### src/rtl/bcd_to_7segment.sv
// Registered BCD-to-seven-segment decoder with lamp-test, blanking and error flag.
// Optional macro HEX_DIGITS_EN: codes 10-15 show hex glyphs A b C d E F instead of flagging an error.
module bcd_to_7segment #(
    parameter bit ACTIVE_LOW = 1'b0
) (
    input  logic       clk,
    input  logic       rst_n,
    input  logic [3:0] bcd,
    input  logic       bcd_valid,
    input  logic       lamp_test,
    input  logic       blank,
    output logic [6:0] seg,
    output logic       seg_valid,
    output logic       err
);

    localparam logic [6:0] POL_MASK = ACTIVE_LOW ? 7'b1111111 : 7'b0000000;

    // Active-high glyph for a code, a..g MSB to LSB.
    function automatic logic [6:0] decode_glyph(input logic [3:0] code);
        logic [6:0] glyph;
        case (code)
            4'd0:    glyph = 7'b1111110;
            4'd1:    glyph = 7'b0110000;
            4'd2:    glyph = 7'b1101101;
            4'd3:    glyph = 7'b1111001;
            4'd4:    glyph = 7'b0110011;
            4'd5:    glyph = 7'b1011011;
            4'd6:    glyph = 7'b1011111;
            4'd7:    glyph = 7'b1110000;
            4'd8:    glyph = 7'b1111111;
            4'd9:    glyph = 7'b1111011;
`ifdef HEX_DIGITS_EN
            4'd10:   glyph = 7'b1110111;
            4'd11:   glyph = 7'b0011111;
            4'd12:   glyph = 7'b1001110;
            4'd13:   glyph = 7'b0111101;
            4'd14:   glyph = 7'b1001111;
            4'd15:   glyph = 7'b1000111;
`endif
            default: glyph = 7'b0000000;
        endcase
        return glyph;
    endfunction

    // True when a sampled code is outside the displayable set.
    function automatic logic code_is_err(input logic [3:0] code);
`ifdef HEX_DIGITS_EN
        return 1'b0 & code[0];
`else
        return (code > 4'd9) ? 1'b1 : 1'b0;
`endif
    endfunction

    logic [3:0] code_r;
    logic       seg_valid_r;
    logic       err_r;
    logic [6:0] seg_r;

    logic [3:0] code_next_s;
    logic       have_code_s;
    logic [6:0] seg_raw_s;
    logic [6:0] seg_next_s;

    // Next segment pattern: overrides first, then the held (or just-captured) code.
    always_comb begin
        code_next_s = code_r;
        have_code_s = seg_valid_r;
        seg_raw_s   = 7'b0000000;
        if (bcd_valid) begin
            code_next_s = bcd;
            have_code_s = 1'b1;
        end else begin
            code_next_s = code_r;
            have_code_s = seg_valid_r;
        end
        if (lamp_test) begin
            seg_raw_s = 7'b1111111;
        end else if (blank) begin
            seg_raw_s = 7'b0000000;
        end else if (have_code_s) begin
            seg_raw_s = decode_glyph(code_next_s);
        end else begin
            seg_raw_s = 7'b0000000;
        end
        seg_next_s = seg_raw_s ^ POL_MASK;
    end

    // Code capture, status flags and polarity-adjusted segment register.
    always_ff @(posedge clk or negedge rst_n) begin
        if (!rst_n) begin
            code_r      <= 4'd0;
            seg_valid_r <= 1'b0;
            err_r       <= 1'b0;
            seg_r       <= POL_MASK;
        end else begin
            if (bcd_valid) begin
                code_r      <= bcd;
                seg_valid_r <= 1'b1;
                err_r       <= code_is_err(bcd);
            end else begin
                code_r      <= code_r;
                seg_valid_r <= seg_valid_r;
                err_r       <= err_r;
            end
            seg_r <= seg_next_s;
        end
    end

    assign seg       = seg_r;
    assign seg_valid = seg_valid_r;
    assign err       = err_r;

endmodule

### config.mk
export PLATFORM = asap7
export DESIGN_NAME = bcd_to_7segment
export DESIGN_NICKNAME = d
export VERILOG_FILES = /design/src/rtl/bcd_to_7segment.sv
export SDC_FILE = /design/constraint.sdc
export NUM_CORES = 1
export LEC_CHECK = 0
export BUFFER_PORTS_ARGS = -buffer_cell BUFx4_ASAP7_75t_R
export CAP_MARGIN = 20
export CORE_ASPECT_RATIO = 1.5
export CORE_MARGIN = 1
export CORE_UTILIZATION = 45
export CORNER = BC
export CTS_CLUSTER_SIZE = 25
export DETAILED_ROUTE_END_ITERATION = 8
export GPL_TIMING_DRIVEN = 0
export PLACE_DENSITY = 0.69
export SLEW_MARGIN = 10
export SYNTH_ARGS = -nofsm -noshare
export SYNTH_HDL_FRONTEND = slang
export SYNTH_SLANG_ARGS = --single-unit
### constraint.sdc
# times in ps, capacitances in fF
create_clock -name clk -period 260 [get_ports clk]
set_input_delay 39 -clock clk [delete_from_list [all_inputs] [get_ports clk]]
set_output_delay 39 -clock clk [all_outputs]
set_load 10 [all_outputs]
### asap7_excerpts/config.mk
# Some lines of asap7/config.mk
# The design's config.mk overrides what is set with ?=.
export DONT_USE_CELLS          = *x1p*_ASAP7* *xp*_ASAP7*
export DONT_USE_CELLS          += SDF* ICG*
export IO_PLACER_H             ?= M4
export IO_PLACER_V             ?= M5
export PLACE_DENSITY ?= 0.60
export MIN_ROUTING_LAYER       ?= M2
export MIN_CLK_ROUTING_LAYER   ?= M4
export MAX_ROUTING_LAYER       ?= M7
### asap7_excerpts/tech.lef
# Some lines of asap7/lef/asap7_tech_1x_201209.lef
LAYER M2
  TYPE ROUTING ;
  DIRECTION HORIZONTAL ;
  WIDTH 0.018 ;
  PITCH 0.045 0.036 ;
END M2
LAYER M3
  TYPE ROUTING ;
  DIRECTION VERTICAL ;
  PITCH 0.036 ;
  WIDTH 0.018 ;
END M3
LAYER M4
  TYPE ROUTING ;
  DIRECTION HORIZONTAL ;
  PITCH 0.048 ;
  WIDTH 0.024 ;
END M4
LAYER M5
  TYPE ROUTING ;
  DIRECTION VERTICAL ;
  PITCH 0.048 ;
  WIDTH 0.024 ;
END M5
LAYER M6
  TYPE ROUTING ;
  DIRECTION HORIZONTAL ;
  PITCH 0.064 ;
  WIDTH 0.032 ;
END M6
LAYER M7
  TYPE ROUTING ;
  DIRECTION VERTICAL ;
  PITCH 0.064 ;
  WIDTH 0.032 ;
  TYPE ROUTING ;
  DIRECTION VERTICAL ;
END M7
# Some lines of asap7/lef/asap7sc7p5t_28_R_1x_220121a.lef
SITE asap7sc7p5t
  CLASS CORE ;
  SIZE 0.054 BY 0.270 ;
END asap7sc7p5t
### asap7_excerpts/setRC.tcl
# Some lines of asap7/setRC.tcl
# Resistance in kohm and capacitance in fF, per um of wire. Final timing uses extracted values instead.
set_layer_rc -layer M2 -resistance 4.62311E-02 -capacitance 1.84542E-01
set_layer_rc -layer M3 -resistance 3.63251E-02 -capacitance 1.53955E-01
set_layer_rc -layer M4 -resistance 2.03083E-02 -capacitance 1.89434E-01
set_layer_rc -layer M5 -resistance 1.93005E-02 -capacitance 1.71593E-01
set_layer_rc -layer M6 -resistance 1.18619E-02 -capacitance 1.76146E-01
set_layer_rc -layer M7 -resistance 1.25311E-02 -capacitance 1.47030E-01
set_wire_rc -signal -resistance 3.23151E-02 -capacitance 1.73323E-01
set_wire_rc -clock -resistance 5.13971E-02 -capacitance 1.44549E-01
### asap7_excerpts/cells.lib
/* Parts of the Liberty data used for synthesis and timing (excerpt, values as in the source). It
   holds, for a selection of cell families, the type with the most instances after synthesis (run
   1). Some cells of the worst setup path after synthesis (run 1) are included. Some of that path's
   arcs have their delay table, with only the index points near the path's slews and loads. Where
   several tables fit an arc's edges, the slowest sets its delay; tables that set no delay on this
   path are left out. The other tables are samples, cut to their first index points. Units and
   nominal conditions, the same in each file, are given once. Everything else is left out. */
/* asap7/lib/NLDM/asap7sc7p5t_AO_RVT_FF_nldm_211120.lib.gz */
library (asap7sc7p5t_AO_RVT_FF_nldm_211120) {
  delay_model : table_lookup;
  capacitive_load_unit (1,ff);
  leakage_power_unit : "1pW";
  time_unit : "1ps";
  voltage_unit : "1V";
  input_threshold_pct_fall : 50;
  input_threshold_pct_rise : 50;
  nom_temperature : 0;
  nom_voltage : 0.77;
  output_threshold_pct_fall : 50;
  output_threshold_pct_rise : 50;
  slew_lower_threshold_pct_fall : 10;
  slew_lower_threshold_pct_rise : 10;
  slew_upper_threshold_pct_fall : 90;
  slew_upper_threshold_pct_rise : 90;
  operating_conditions (PVT_0P77V_0C) {
    process : 1;
    temperature : 0;
    voltage : 0.77;
  }
  lu_table_template (delay_template_7x7_x1) {
    variable_1 : input_net_transition;
    variable_2 : total_output_net_capacitance;
  }
  cell (AO21x1_ASAP7_75t_R) {
    area : 0.08748;
    leakage_power () {
      value : 82.0151;
    }
    pin (Y) {
      direction : output;
      function : "(A1 * A2) + (B)";
    }
    pin (A1) {
      direction : input;
      capacitance : 0.620008;
    }
    pin (A2) {
      direction : input;
      capacitance : 0.634173;
    }
    pin (B) {
      direction : input;
      capacitance : 0.634463;
    }
  }
  cell (AO22x2_ASAP7_75t_R) {
    area : 0.1458;
    pin (Y) {
      direction : output;
      function : "(A1 * A2) + (B1 * B2)";
      timing () {
        related_pin : "A2";
        timing_sense : positive_unate;
        timing_type : combinational;
        when : "(A1 * !B1 * B2)";
        cell_rise (delay_template_7x7_x1) {
          index_1 ("20, 40");
          index_2 ("1.44, 2.88");
          values ( \
            "21.1131, 23.7665", \
            "25.5306, 28.2361" \
          );
        }
      }
    }
    pin (A1) {
      direction : input;
      capacitance : 0.572704;
    }
    pin (A2) {
      direction : input;
      capacitance : 0.622443;
    }
    pin (B1) {
      direction : input;
      capacitance : 0.609381;
    }
    pin (B2) {
      direction : input;
      capacitance : 0.648766;
    }
  }
}
/* asap7/lib/NLDM/asap7sc7p5t_INVBUF_RVT_FF_nldm_220122.lib.gz */
library (asap7sc7p5t_INVBUF_RVT_FF_nldm_211120) {
  lu_table_template (delay_template_7x7_x1) {
    variable_1 : input_net_transition;
    variable_2 : total_output_net_capacitance;
  }
  cell (BUFx12f_ASAP7_75t_R) {
    area : 0.26244;
    pin (Y) {
      direction : output;
      function : "A";
      timing () {
        related_pin : "A";
        timing_sense : positive_unate;
        timing_type : combinational;
        cell_fall (delay_template_7x7_x1) {
          index_1 ("5, 10");
          index_2 ("5.76, 11.52");
          values ( \
            "12.252, 13.9989", \
            "13.8548, 15.603" \
          );
        }
      }
    }
    pin (A) {
      direction : input;
      capacitance : 2.60175;
    }
  }
  cell (INVx1_ASAP7_75t_R) {
    area : 0.04374;
    leakage_power () {
      value : 32.6162;
    }
    pin (Y) {
      direction : output;
      function : "!A";
    }
    pin (A) {
      direction : input;
      capacitance : 0.683716;
    }
  }
  cell (INVx2_ASAP7_75t_R) {
    area : 0.05832;
    pin (Y) {
      direction : output;
      function : "!A";
      timing () {
        related_pin : "A";
        timing_sense : negative_unate;
        timing_type : combinational;
        cell_fall (delay_template_7x7_x1) {
          index_1 ("5, 10");
          index_2 ("2.88, 5.76");
          values ( \
            "6.20442, 9.5891", \
            "7.70026, 11.1566" \
          );
        }
      }
    }
    pin (A) {
      direction : input;
      capacitance : 1.32045;
    }
  }
}
/* asap7/lib/NLDM/asap7sc7p5t_OA_RVT_FF_nldm_211120.lib.gz */
library (asap7sc7p5t_OA_RVT_FF_nldm_211120) {
  cell (OA211x2_ASAP7_75t_R) {
    area : 0.11664;
    leakage_power () {
      value : 109.87;
    }
    pin (Y) {
      direction : output;
      function : "(A1 * B * C) + (A2 * B * C)";
    }
    pin (A1) {
      direction : input;
      capacitance : 0.541166;
    }
    pin (A2) {
      direction : input;
      capacitance : 0.570419;
    }
    pin (B) {
      direction : input;
      capacitance : 0.437017;
    }
    pin (C) {
      direction : input;
      capacitance : 0.447261;
    }
  }
}
/* asap7/lib/NLDM/asap7sc7p5t_SIMPLE_RVT_FF_nldm_211120.lib.gz */
library (asap7sc7p5t_SIMPLE_RVT_FF_nldm_250407) {
  lu_table_template (delay_template_7x7) {
    variable_1 : input_net_transition;
    variable_2 : total_output_net_capacitance;
  }
  cell (NAND2x1_ASAP7_75t_R) {
    area : 0.08748;
    cell_leakage_power : 73.0228;
    leakage_power () {
      value : 73.0228;
    }
    pin (Y) {
      direction : output;
      function : "(!A) + (!B)";
      timing () {
        related_pin : "A";
        timing_sense : negative_unate;
        timing_type : combinational;
        cell_rise (delay_template_7x7) {
          index_1 ("5, 10");
          index_2 ("2.88, 5.76");
          values ( \
            "13.6493, 21.2951", \
            "15.3268, 23.0008" \
          );
        }
      }
    }
    pin (A) {
      direction : input;
      capacitance : 1.07898;
    }
    pin (B) {
      direction : input;
      capacitance : 1.08055;
    }
  }
}
/* asap7/lib/NLDM/asap7sc7p5t_SEQ_RVT_FF_nldm_220123.lib */
library (asap7sc7p5t_SEQ_RVT_FF_nldm_220123) {
  power_lut_template (passive_power_template_7x1) {
    variable_1 : input_transition_time;
  }
  cell (DFFASRHQNx1_ASAP7_75t_R) {
    area : 0.37908;
    leakage_power () {
      value : 190.671;
    }
    pin (QN) {
      direction : output;
      function : "IQN";
    }
    pin (CLK) {
      direction : input;
      capacitance : 0.503152;
      internal_power () {
        when : "(!D * !RESETN * !SETN * !QN)";
        rise_power (passive_power_template_7x1) {
          index_1 ("5, 10, 20");
          values ( \
            "0.3345, 0.32966, 0.324972" \
          );
        }
      }
    }
    pin (D) {
      direction : input;
      capacitance : 0.623429;
    }
    pin (RESETN) {
      direction : input;
      capacitance : 0.802909;
    }
    pin (SETN) {
      direction : input;
      capacitance : 1.16446;
    }
    ff (IQN,IQNN) {
      clear : "!SETN";
      clocked_on : "CLK";
      next_state : "!D";
      preset : "!RESETN";
    }
  }
}
# The excerpt's cells in the synthesized netlist (run 1)
[synth_cells_by_type] cell="DFFASRHQNx1" count=13 area_um2=4.928
[synth_cells_by_type] cell="INVx1" count=12 area_um2=0.525
[synth_cells_by_type] cell="NAND2x1" count=8 area_um2=0.700
[synth_cells_by_type] cell="AO21x1" count=5 area_um2=0.437
[synth_cells_by_type] cell="OA211x2" count=4 area_um2=0.467
[synth_cells_by_type] cell="INVx2" count=2 area_um2=0.117
[synth_cells_by_type] cell="BUFx12f" count=1 area_um2=0.262
[synth_cells_by_type] cell="AO22x2" count=1 area_um2=0.146
[synth_cells_by_type] cell="types not in the excerpt (20)" count=28 area_um2=3.485
[synth_cells_by_type] cell="all cells" count=74 area_um2=11.066

# Slew, load and delay along the worst setup path after synthesis (run 1)
# No wires, ideal clock.
[synth_launch] path_kind="input port to flip-flop" port_arrival_ps=39.0
[synth_path_arcs] cell="INVx2" arc="A -> Y" edges="rise -> fall" input_slew_ps=0.0 load_fF=3.15 arc_delay_ps=5.0
[synth_path_arcs] cell="BUFx12f" arc="A -> Y" edges="fall -> fall" input_slew_ps=7.9 load_fF=9.86 arc_delay_ps=14.4
[synth_path_arcs] cell="NAND2x1" arc="A -> Y" edges="fall -> rise" input_slew_ps=8.5 load_fF=4.54 arc_delay_ps=19.2
[synth_path_arcs] cell="AO22x2" arc="A2 -> Y" edges="rise -> rise" input_slew_ps=32.1 load_fF=2.75 arc_delay_ps=26.2
[synth_path_arcs] cell="XNOR2x2" arc="B -> Y" edges="rise -> rise" input_slew_ps=13.4 load_fF=1.15 arc_delay_ps=22.2
[synth_path_arcs] cell="AO31x2" arc="A3 -> Y" edges="rise -> rise" input_slew_ps=8.1 load_fF=0.62 arc_delay_ps=14.9
[synth_capture] arrival_ps=141.0 t_required_ps=245.3 setup_slack_ps=104.3

==> impl_metrics.py, run 1 <==
metrics = {
    "layout": {
        "antenna_cells": 0,
        "final_util": 0.628,
        "nets": 117,
        "fill_cells": 145,
        "drive_above_1_share": 0.430,
        "finalNonFillerCells": 151,
        "area_growth_pct": 34.7,
    },
    "drt": {
        "drt_iter0_drc": 0,
        "antenna_left": 0,
        "via_per_inst": 4.90,
        "wl_m2_um": 51,
        "drtPass1Iterations": 1,
        "routed.top_layer": "M5",
        "wl_m4_um": 13,
        "dr_wl_m3_um": 93,
        "num_vias": 740,
        "wire_per_inst_um": 1.13,
        "wl_um": 170,
        "drcViolationCount": 0,
    },
    "grt": {
        "grt_pass1_wl_um": 302,
        "grt_pass1_vias": 721,
        "grt.total_usage": 0.0507,
        "grt_max_degree": 14,
        "grt_overflow": 0,
    },
    "floorplan": {
        "coreArea_um2": 23.7,
        "die-area_um2": 48.8,
        "row_count": 22,
        "initial_utilization": 0.466,
        "io_pins": 18,
        "die_y_um": 8.07,
        "die_w_um": 6.05,
    },
    "synthesis": {
        "netlist.area_leader.share": 0.445,
        "yosys.area_share.simple": 0.177,
        "synth_comb_area_leader": "compound AO/OA/AOI/OAI gates",
        "async_flop_share": 1.00,
        "syn_area_per_cell_um2": 0.150,
        "synth_fa_ha_area_frac": 0,
        "mappedNetlistArea_um2": 11.1,
        "yosys_warnings": 1,
        "synth_top_cell_by_area": "DFFASRHQNx1",
        "synth.area.top_cells": "DFFASRHQNx1 45%, NAND2x1 6.3%, INVx1 4.7%",
        "ys_types": 28,
        "synth-main-ff-cell": "DFFASRHQNx1",
        "seq_area_frac_synth": 0.445,
        "synth_xor_area_frac": 0.0303,
        "synth_cells": 74,
        "synth_compound_area_frac": 0.235,
        "ys_ff_latch": 13,
    },
    "sta": {
        "slew_violations": 0,
        "tns_ps": 0,
        "setup_violations": 0,
        "skew_ps": 1.76,
        "report.final.hold_viol_count": 0,
        "min_period_ps": 156,
        "worst_pin_slew_ps": 43.9,
        "whs_ps": 7.01,
        "max_freq_mhz": 6390,
        "post-route-period-util": 0.602,
        "relSlewSlack": 0.863,
        "rsz0062_at_grt": "no",
    },
    "place": {
        "gp_congestion": 0.508,
        "port_buffers": 17,
        "place_inst": 147,
        "dp_hpwl_um": 144,
    },
    "clock_tree": {
        "cts.path.max_buffers": 2,
        "clk_pin_slew_ps": 16,
        "cts.htree.levels": 1,
        "cts_sinks": 13,
        "cts_root_buf": "BUFx2",
        "cts_made_buffers": 3,
        "postCtsSetupBuffers": 0,
        "cts_tree": "done",
        "insertion_delay_ps": 30,
        "cts_hold_buf": 0,
        "cts_resized": 0,
    },
    "min_path": {
        "hp-class": "in -> async",
    },
    "power": {
        "irDropWorstVdd_v": 0.00428,
        "cellLeakagePower_nw": 7.29,
        "design_power_total_uw": 189,
        "power.density_mw_per_mm2": 12700,
    },
    "setup_path": {
        "critPathArrivalTime_ps": 117,
        "cp_max_fo": 3,
        "critPathRequiredTime_ps": 221,
        "path_class": "reg -> out",
        "start_kind": "register",
        "r2r_slack_ps": 115,
        "critPathCaptureType": "output pin",
    },
    "run_status": {
        "outcome": "finished, final reports clean",
    },
    "job": {
        "drv_cap": 0,
    },
}
-- path summary, 6_finish.rpt --
path / startpoint / end / cells past startpoint
hold / removal: rst_n / err / 1
setup / recovery: seg_valid / seg_valid / 2
hold reg to reg: seg_valid / seg_valid / 1
setup reg to reg: code_r[2] / seg[6] / 4
max in group asynchronous: rst_n / seg[0] / 1
min in group clk: lamp_test / seg[0] / 2
-- through the flow --
step	area, um2	setup slack, ps
after floorplan	11.6	104
after global placement	14.6	78.9
after detailed placement	14.6	78.8
after CTS	14.9	103
after global routing	14.9	98.5
final	14.9	104
-- per-layer routing --
metal / up-vias / track usage
M6: 0 / 0
M1: 293 / -
M3: 29 / 0.106
M5: 0 / 0.0408
M2: 404 / 0.0816
M7: - / 0
M4: 14 / 0.0189
-- worst max-delay path: stages, from the launching register on --
cell and delay (ps):
DFFASRHQNx1 51, INVx1 10, BUFx4 25
-- report_power, final --
part | internal (mW) | switching [mW]
Sequential | 0.0704 | 0.00217
Clock | 0.0204 | 0.0236
Combinational | 0.0297 | 0.0426
-- cell usage in the layout (no fill, tap or decap), drive strengths merged, types with 2 or more instances in the layout --
cell type / count
BUF: 23
INV: 16
DFFASRHQN: 13
TIEHI: 13
NAND2: 10
AO21: 5
OR2: 4
OA211: 4
AO22: 3
AND2: 2
AND4: 2
OA21: 2
XNOR2: 2
-- synthesized netlist by cell type (2+ instances only) --
| cell type | count |
|---|---|
| NAND2x2 | 2 |
| AND2x2 | 2 |
| OA21x2 | 2 |
| OR2x2 | 4 |
| OA211x2 | 4 |
| AO21x1 | 5 |
| INVx1 | 12 |
| INVx2 | 2 |
| AND4x1 | 2 |
| AO22x1 | 2 |
| DFFASRHQNx1 | 13 |
| NAND2x1 | 8 |
-- layout make-up --
type	count	area (um2)	area share
plain buffers	2	0.408	0.0274
tie cells	13	0.569	0.0382
flip-flops and latches	13	4.93	0.331
inverters	16	0.802	0.0538
clock buffers	4	0.292	0.0196
multi-input cells	42	4.88	0.328
well taps	44	1.28	0.0861
repair buffers	17	1.74	0.116
-- state kept, by name, summed over array words and instances (netlist names) --
| register | flops |
|---|---|
| code_r | 4 |
| err | 1 |
| seg | 7 |
| seg_valid | 1 |
-- logic make-up after synthesis --
kind of cell,Yosys count
compound gates,20
other cells,1
buf+inv,18
flops,13
xor+xnor,2
simple gates,20
Note: power is estimated with default switching activity, not from simulation.
==> run 2: changes to the inputs <==
==> constraint.sdc (replaced) <==
# times in ps, capacitances in fF
create_clock -name clk -period 160 [get_ports clk]
set_input_delay 24 -clock clk [delete_from_list [all_inputs] [get_ports clk]]
set_output_delay 24 -clock clk [all_outputs]
set_load 10 [all_outputs]
==> impl_metrics.py, run 2 (synthesis gave the netlist of run 1 again) <==
metrics = {
    "run_status": {
        "outcome": "finished, final reports clean",
    },
    "clock_tree": {
        "insertion_delay_ps": 30,
        "cts_resized": 0,
        "cts_tree": "done",
        "cts_made_buffers": 3,
        "cts.htree.levels": 1,
        "clk_pin_slew_ps": 16,
        "cts_sinks": 13,
        "cts.path.max_buffers": 2,
        "postCtsSetupBuffers": 0,
        "cts_hold_buf": 1,
        "cts_root_buf": "BUFx2",
    },
    "place": {
        "dp_hpwl_um": 144,
        "port_buffers": 17,
        "dp_slack_ps": -6.19,
        "place_area_um2": 14.6,
        "gp_congestion": 0.508,
    },
    "drt": {
        "via_per_inst": 4.80,
        "antenna_left": 0,
        "drtPass1Iterations": 1,
        "drcViolationCount": 0,
        "wl_um": 169,
        "wire_per_inst_um": 1.11,
        "num_vias": 730,
        "drt_iter0_drc": 0,
    },
    "layout": {
        "largest_reg_flops": 7,
        "layout_common_cells": "17 x BUFx4, 13 x DFFASRHQNx1, 13 x TIEHIx1",
        "antenna_cells": 0,
        "drive_above_1_share": 0.435,
        "area_growth_pct": 35.3,
        "layout_commonest_cell": "BUFx4",
        "nets": 118,
        "final_area_um2": 15.0,
    },
    "power": {
        "design_power_total_uw": 307,
        "cellLeakagePower_nw": 7.33,
        "p_int_uw": 196,
        "irDropWorstVdd_v": 0.00695,
        "power.share.sequential": 0.384,
        "comb_power_share": 0.384,
        "power.density_mw_per_mm2": 20500,
        "clock_power_share": 0.232,
        "swShare": 0.361,
        "power_switching_uw": 111,
    },
    "floorplan": {
        "die_y_um": 8.07,
        "io_pins": 18,
        "initial_utilization": 0.466,
        "die-area_um2": 48.8,
        "die_w_um": 6.05,
        "row_count": 22,
        "coreArea_um2": 23.7,
    },
    "sta": {
        "post-route-period-util": 0.904,
        "min_period_ps": 145,
        "slew_violations": 0,
        "rsz0062_at_grt": "no",
        "setup_violations": 0,
        "worst_pin_slew_ps": 43.1,
        "report.final.hold_viol_count": 0,
        "max_freq_mhz": 6910,
        "relSlewSlack": 0.865,
        "tns_ps": 0,
        "skew_ps": 1.75,
        "timing.final.ws_setup_ps": 15.3,
    },
    "setup_path": {
        "path_class": "reg -> reg",
        "critPathLaunch": "code_r[2]",
        "timing.rr.start": "code_r[2]",
        "critPathRequiredTime_ps": 177,
        "start_kind": "register",
        "cp_max_fo": 5,
        "critPathArrivalTime_ps": 162,
        "critPathCaptureType": "register",
    },
    "job": {
        "drv_cap": 0,
    },
    "grt": {
        "grt_pass1_vias": 721,
        "grt_max_degree": 14,
        "grt_pass1_wl_um": 302,
        "grt_overflow": 0,
        "grt.total_usage": 0.0507,
    },
    "min_path": {
        "hp-class": "in -> async",
    },
}
## run 2: cell types whose count changed in the layout (fill, tap and decap cells not counted)
cell   delta
BUFx2     +1
## run 2: layout make-up
cell class	instances	area, um2
Tie cell	13	0.569
Buffer	2	0.408
Timing Repair Buffer	18	1.81
Inverter	16	0.802
Clock buffer	4	0.292
Fill cell	147	8.76
Sequential cell	13	4.93
Multi-Input combinational cell	42	4.88
Tap cell	44	1.28
## run 2: power groups by stage
stage | combinational, mW | clock [mW] | sequential [mW]
3_3_place_gp | 0.117 | 0 | 0.120
6_report | 0.118 | 0.0714 | 0.118
2_1_floorplan | 0.0894 | 0 | 0.120
3_5_place_dp | 0.118 | 0 | 0.121
5_1_grt | 0.122 | 0.0771 | 0.118
4_1_cts | 0.119 | 0.0730 | 0.118
## run 2: per-stage QoR
step                hold WS [ps]   util  std cells
floorplan                   7.10      -         86
global placement            33.3  0.615        147
detailed placement          33.3  0.615        147
CTS                         3.17  0.631        152
global route                2.69  0.631        152
finish                      3.56  0.631        152
## run 2: path summary, 6_finish.rpt
path / endpoint / cells after the start / slack, ps
max: seg[6] / 4 / 15
min: err / 2 / 4
max reg2reg: seg[6] / 4 / 15
min reg2reg: seg_valid / 1 / 41
max in group asynchronous: seg[0] / 2 / 143
min in group clk: seg[0] / 2 / 9
## run 2: layer usage
layer / GRT usage / routed length, um
M4: 0.0189 / 14
M2: 0.0816 / 50
M3: 0.106 / 94
M5: 0.0408 / 10
M7: 0 / 0
M6: 0 / 0
## run 2: worst max-delay path, cell delays in order (launching register included)
cell	delay, ps
DFFASRHQNx1	43
NAND2x1	22
AND4x1	31
OA21x2	18
AO221x1	17
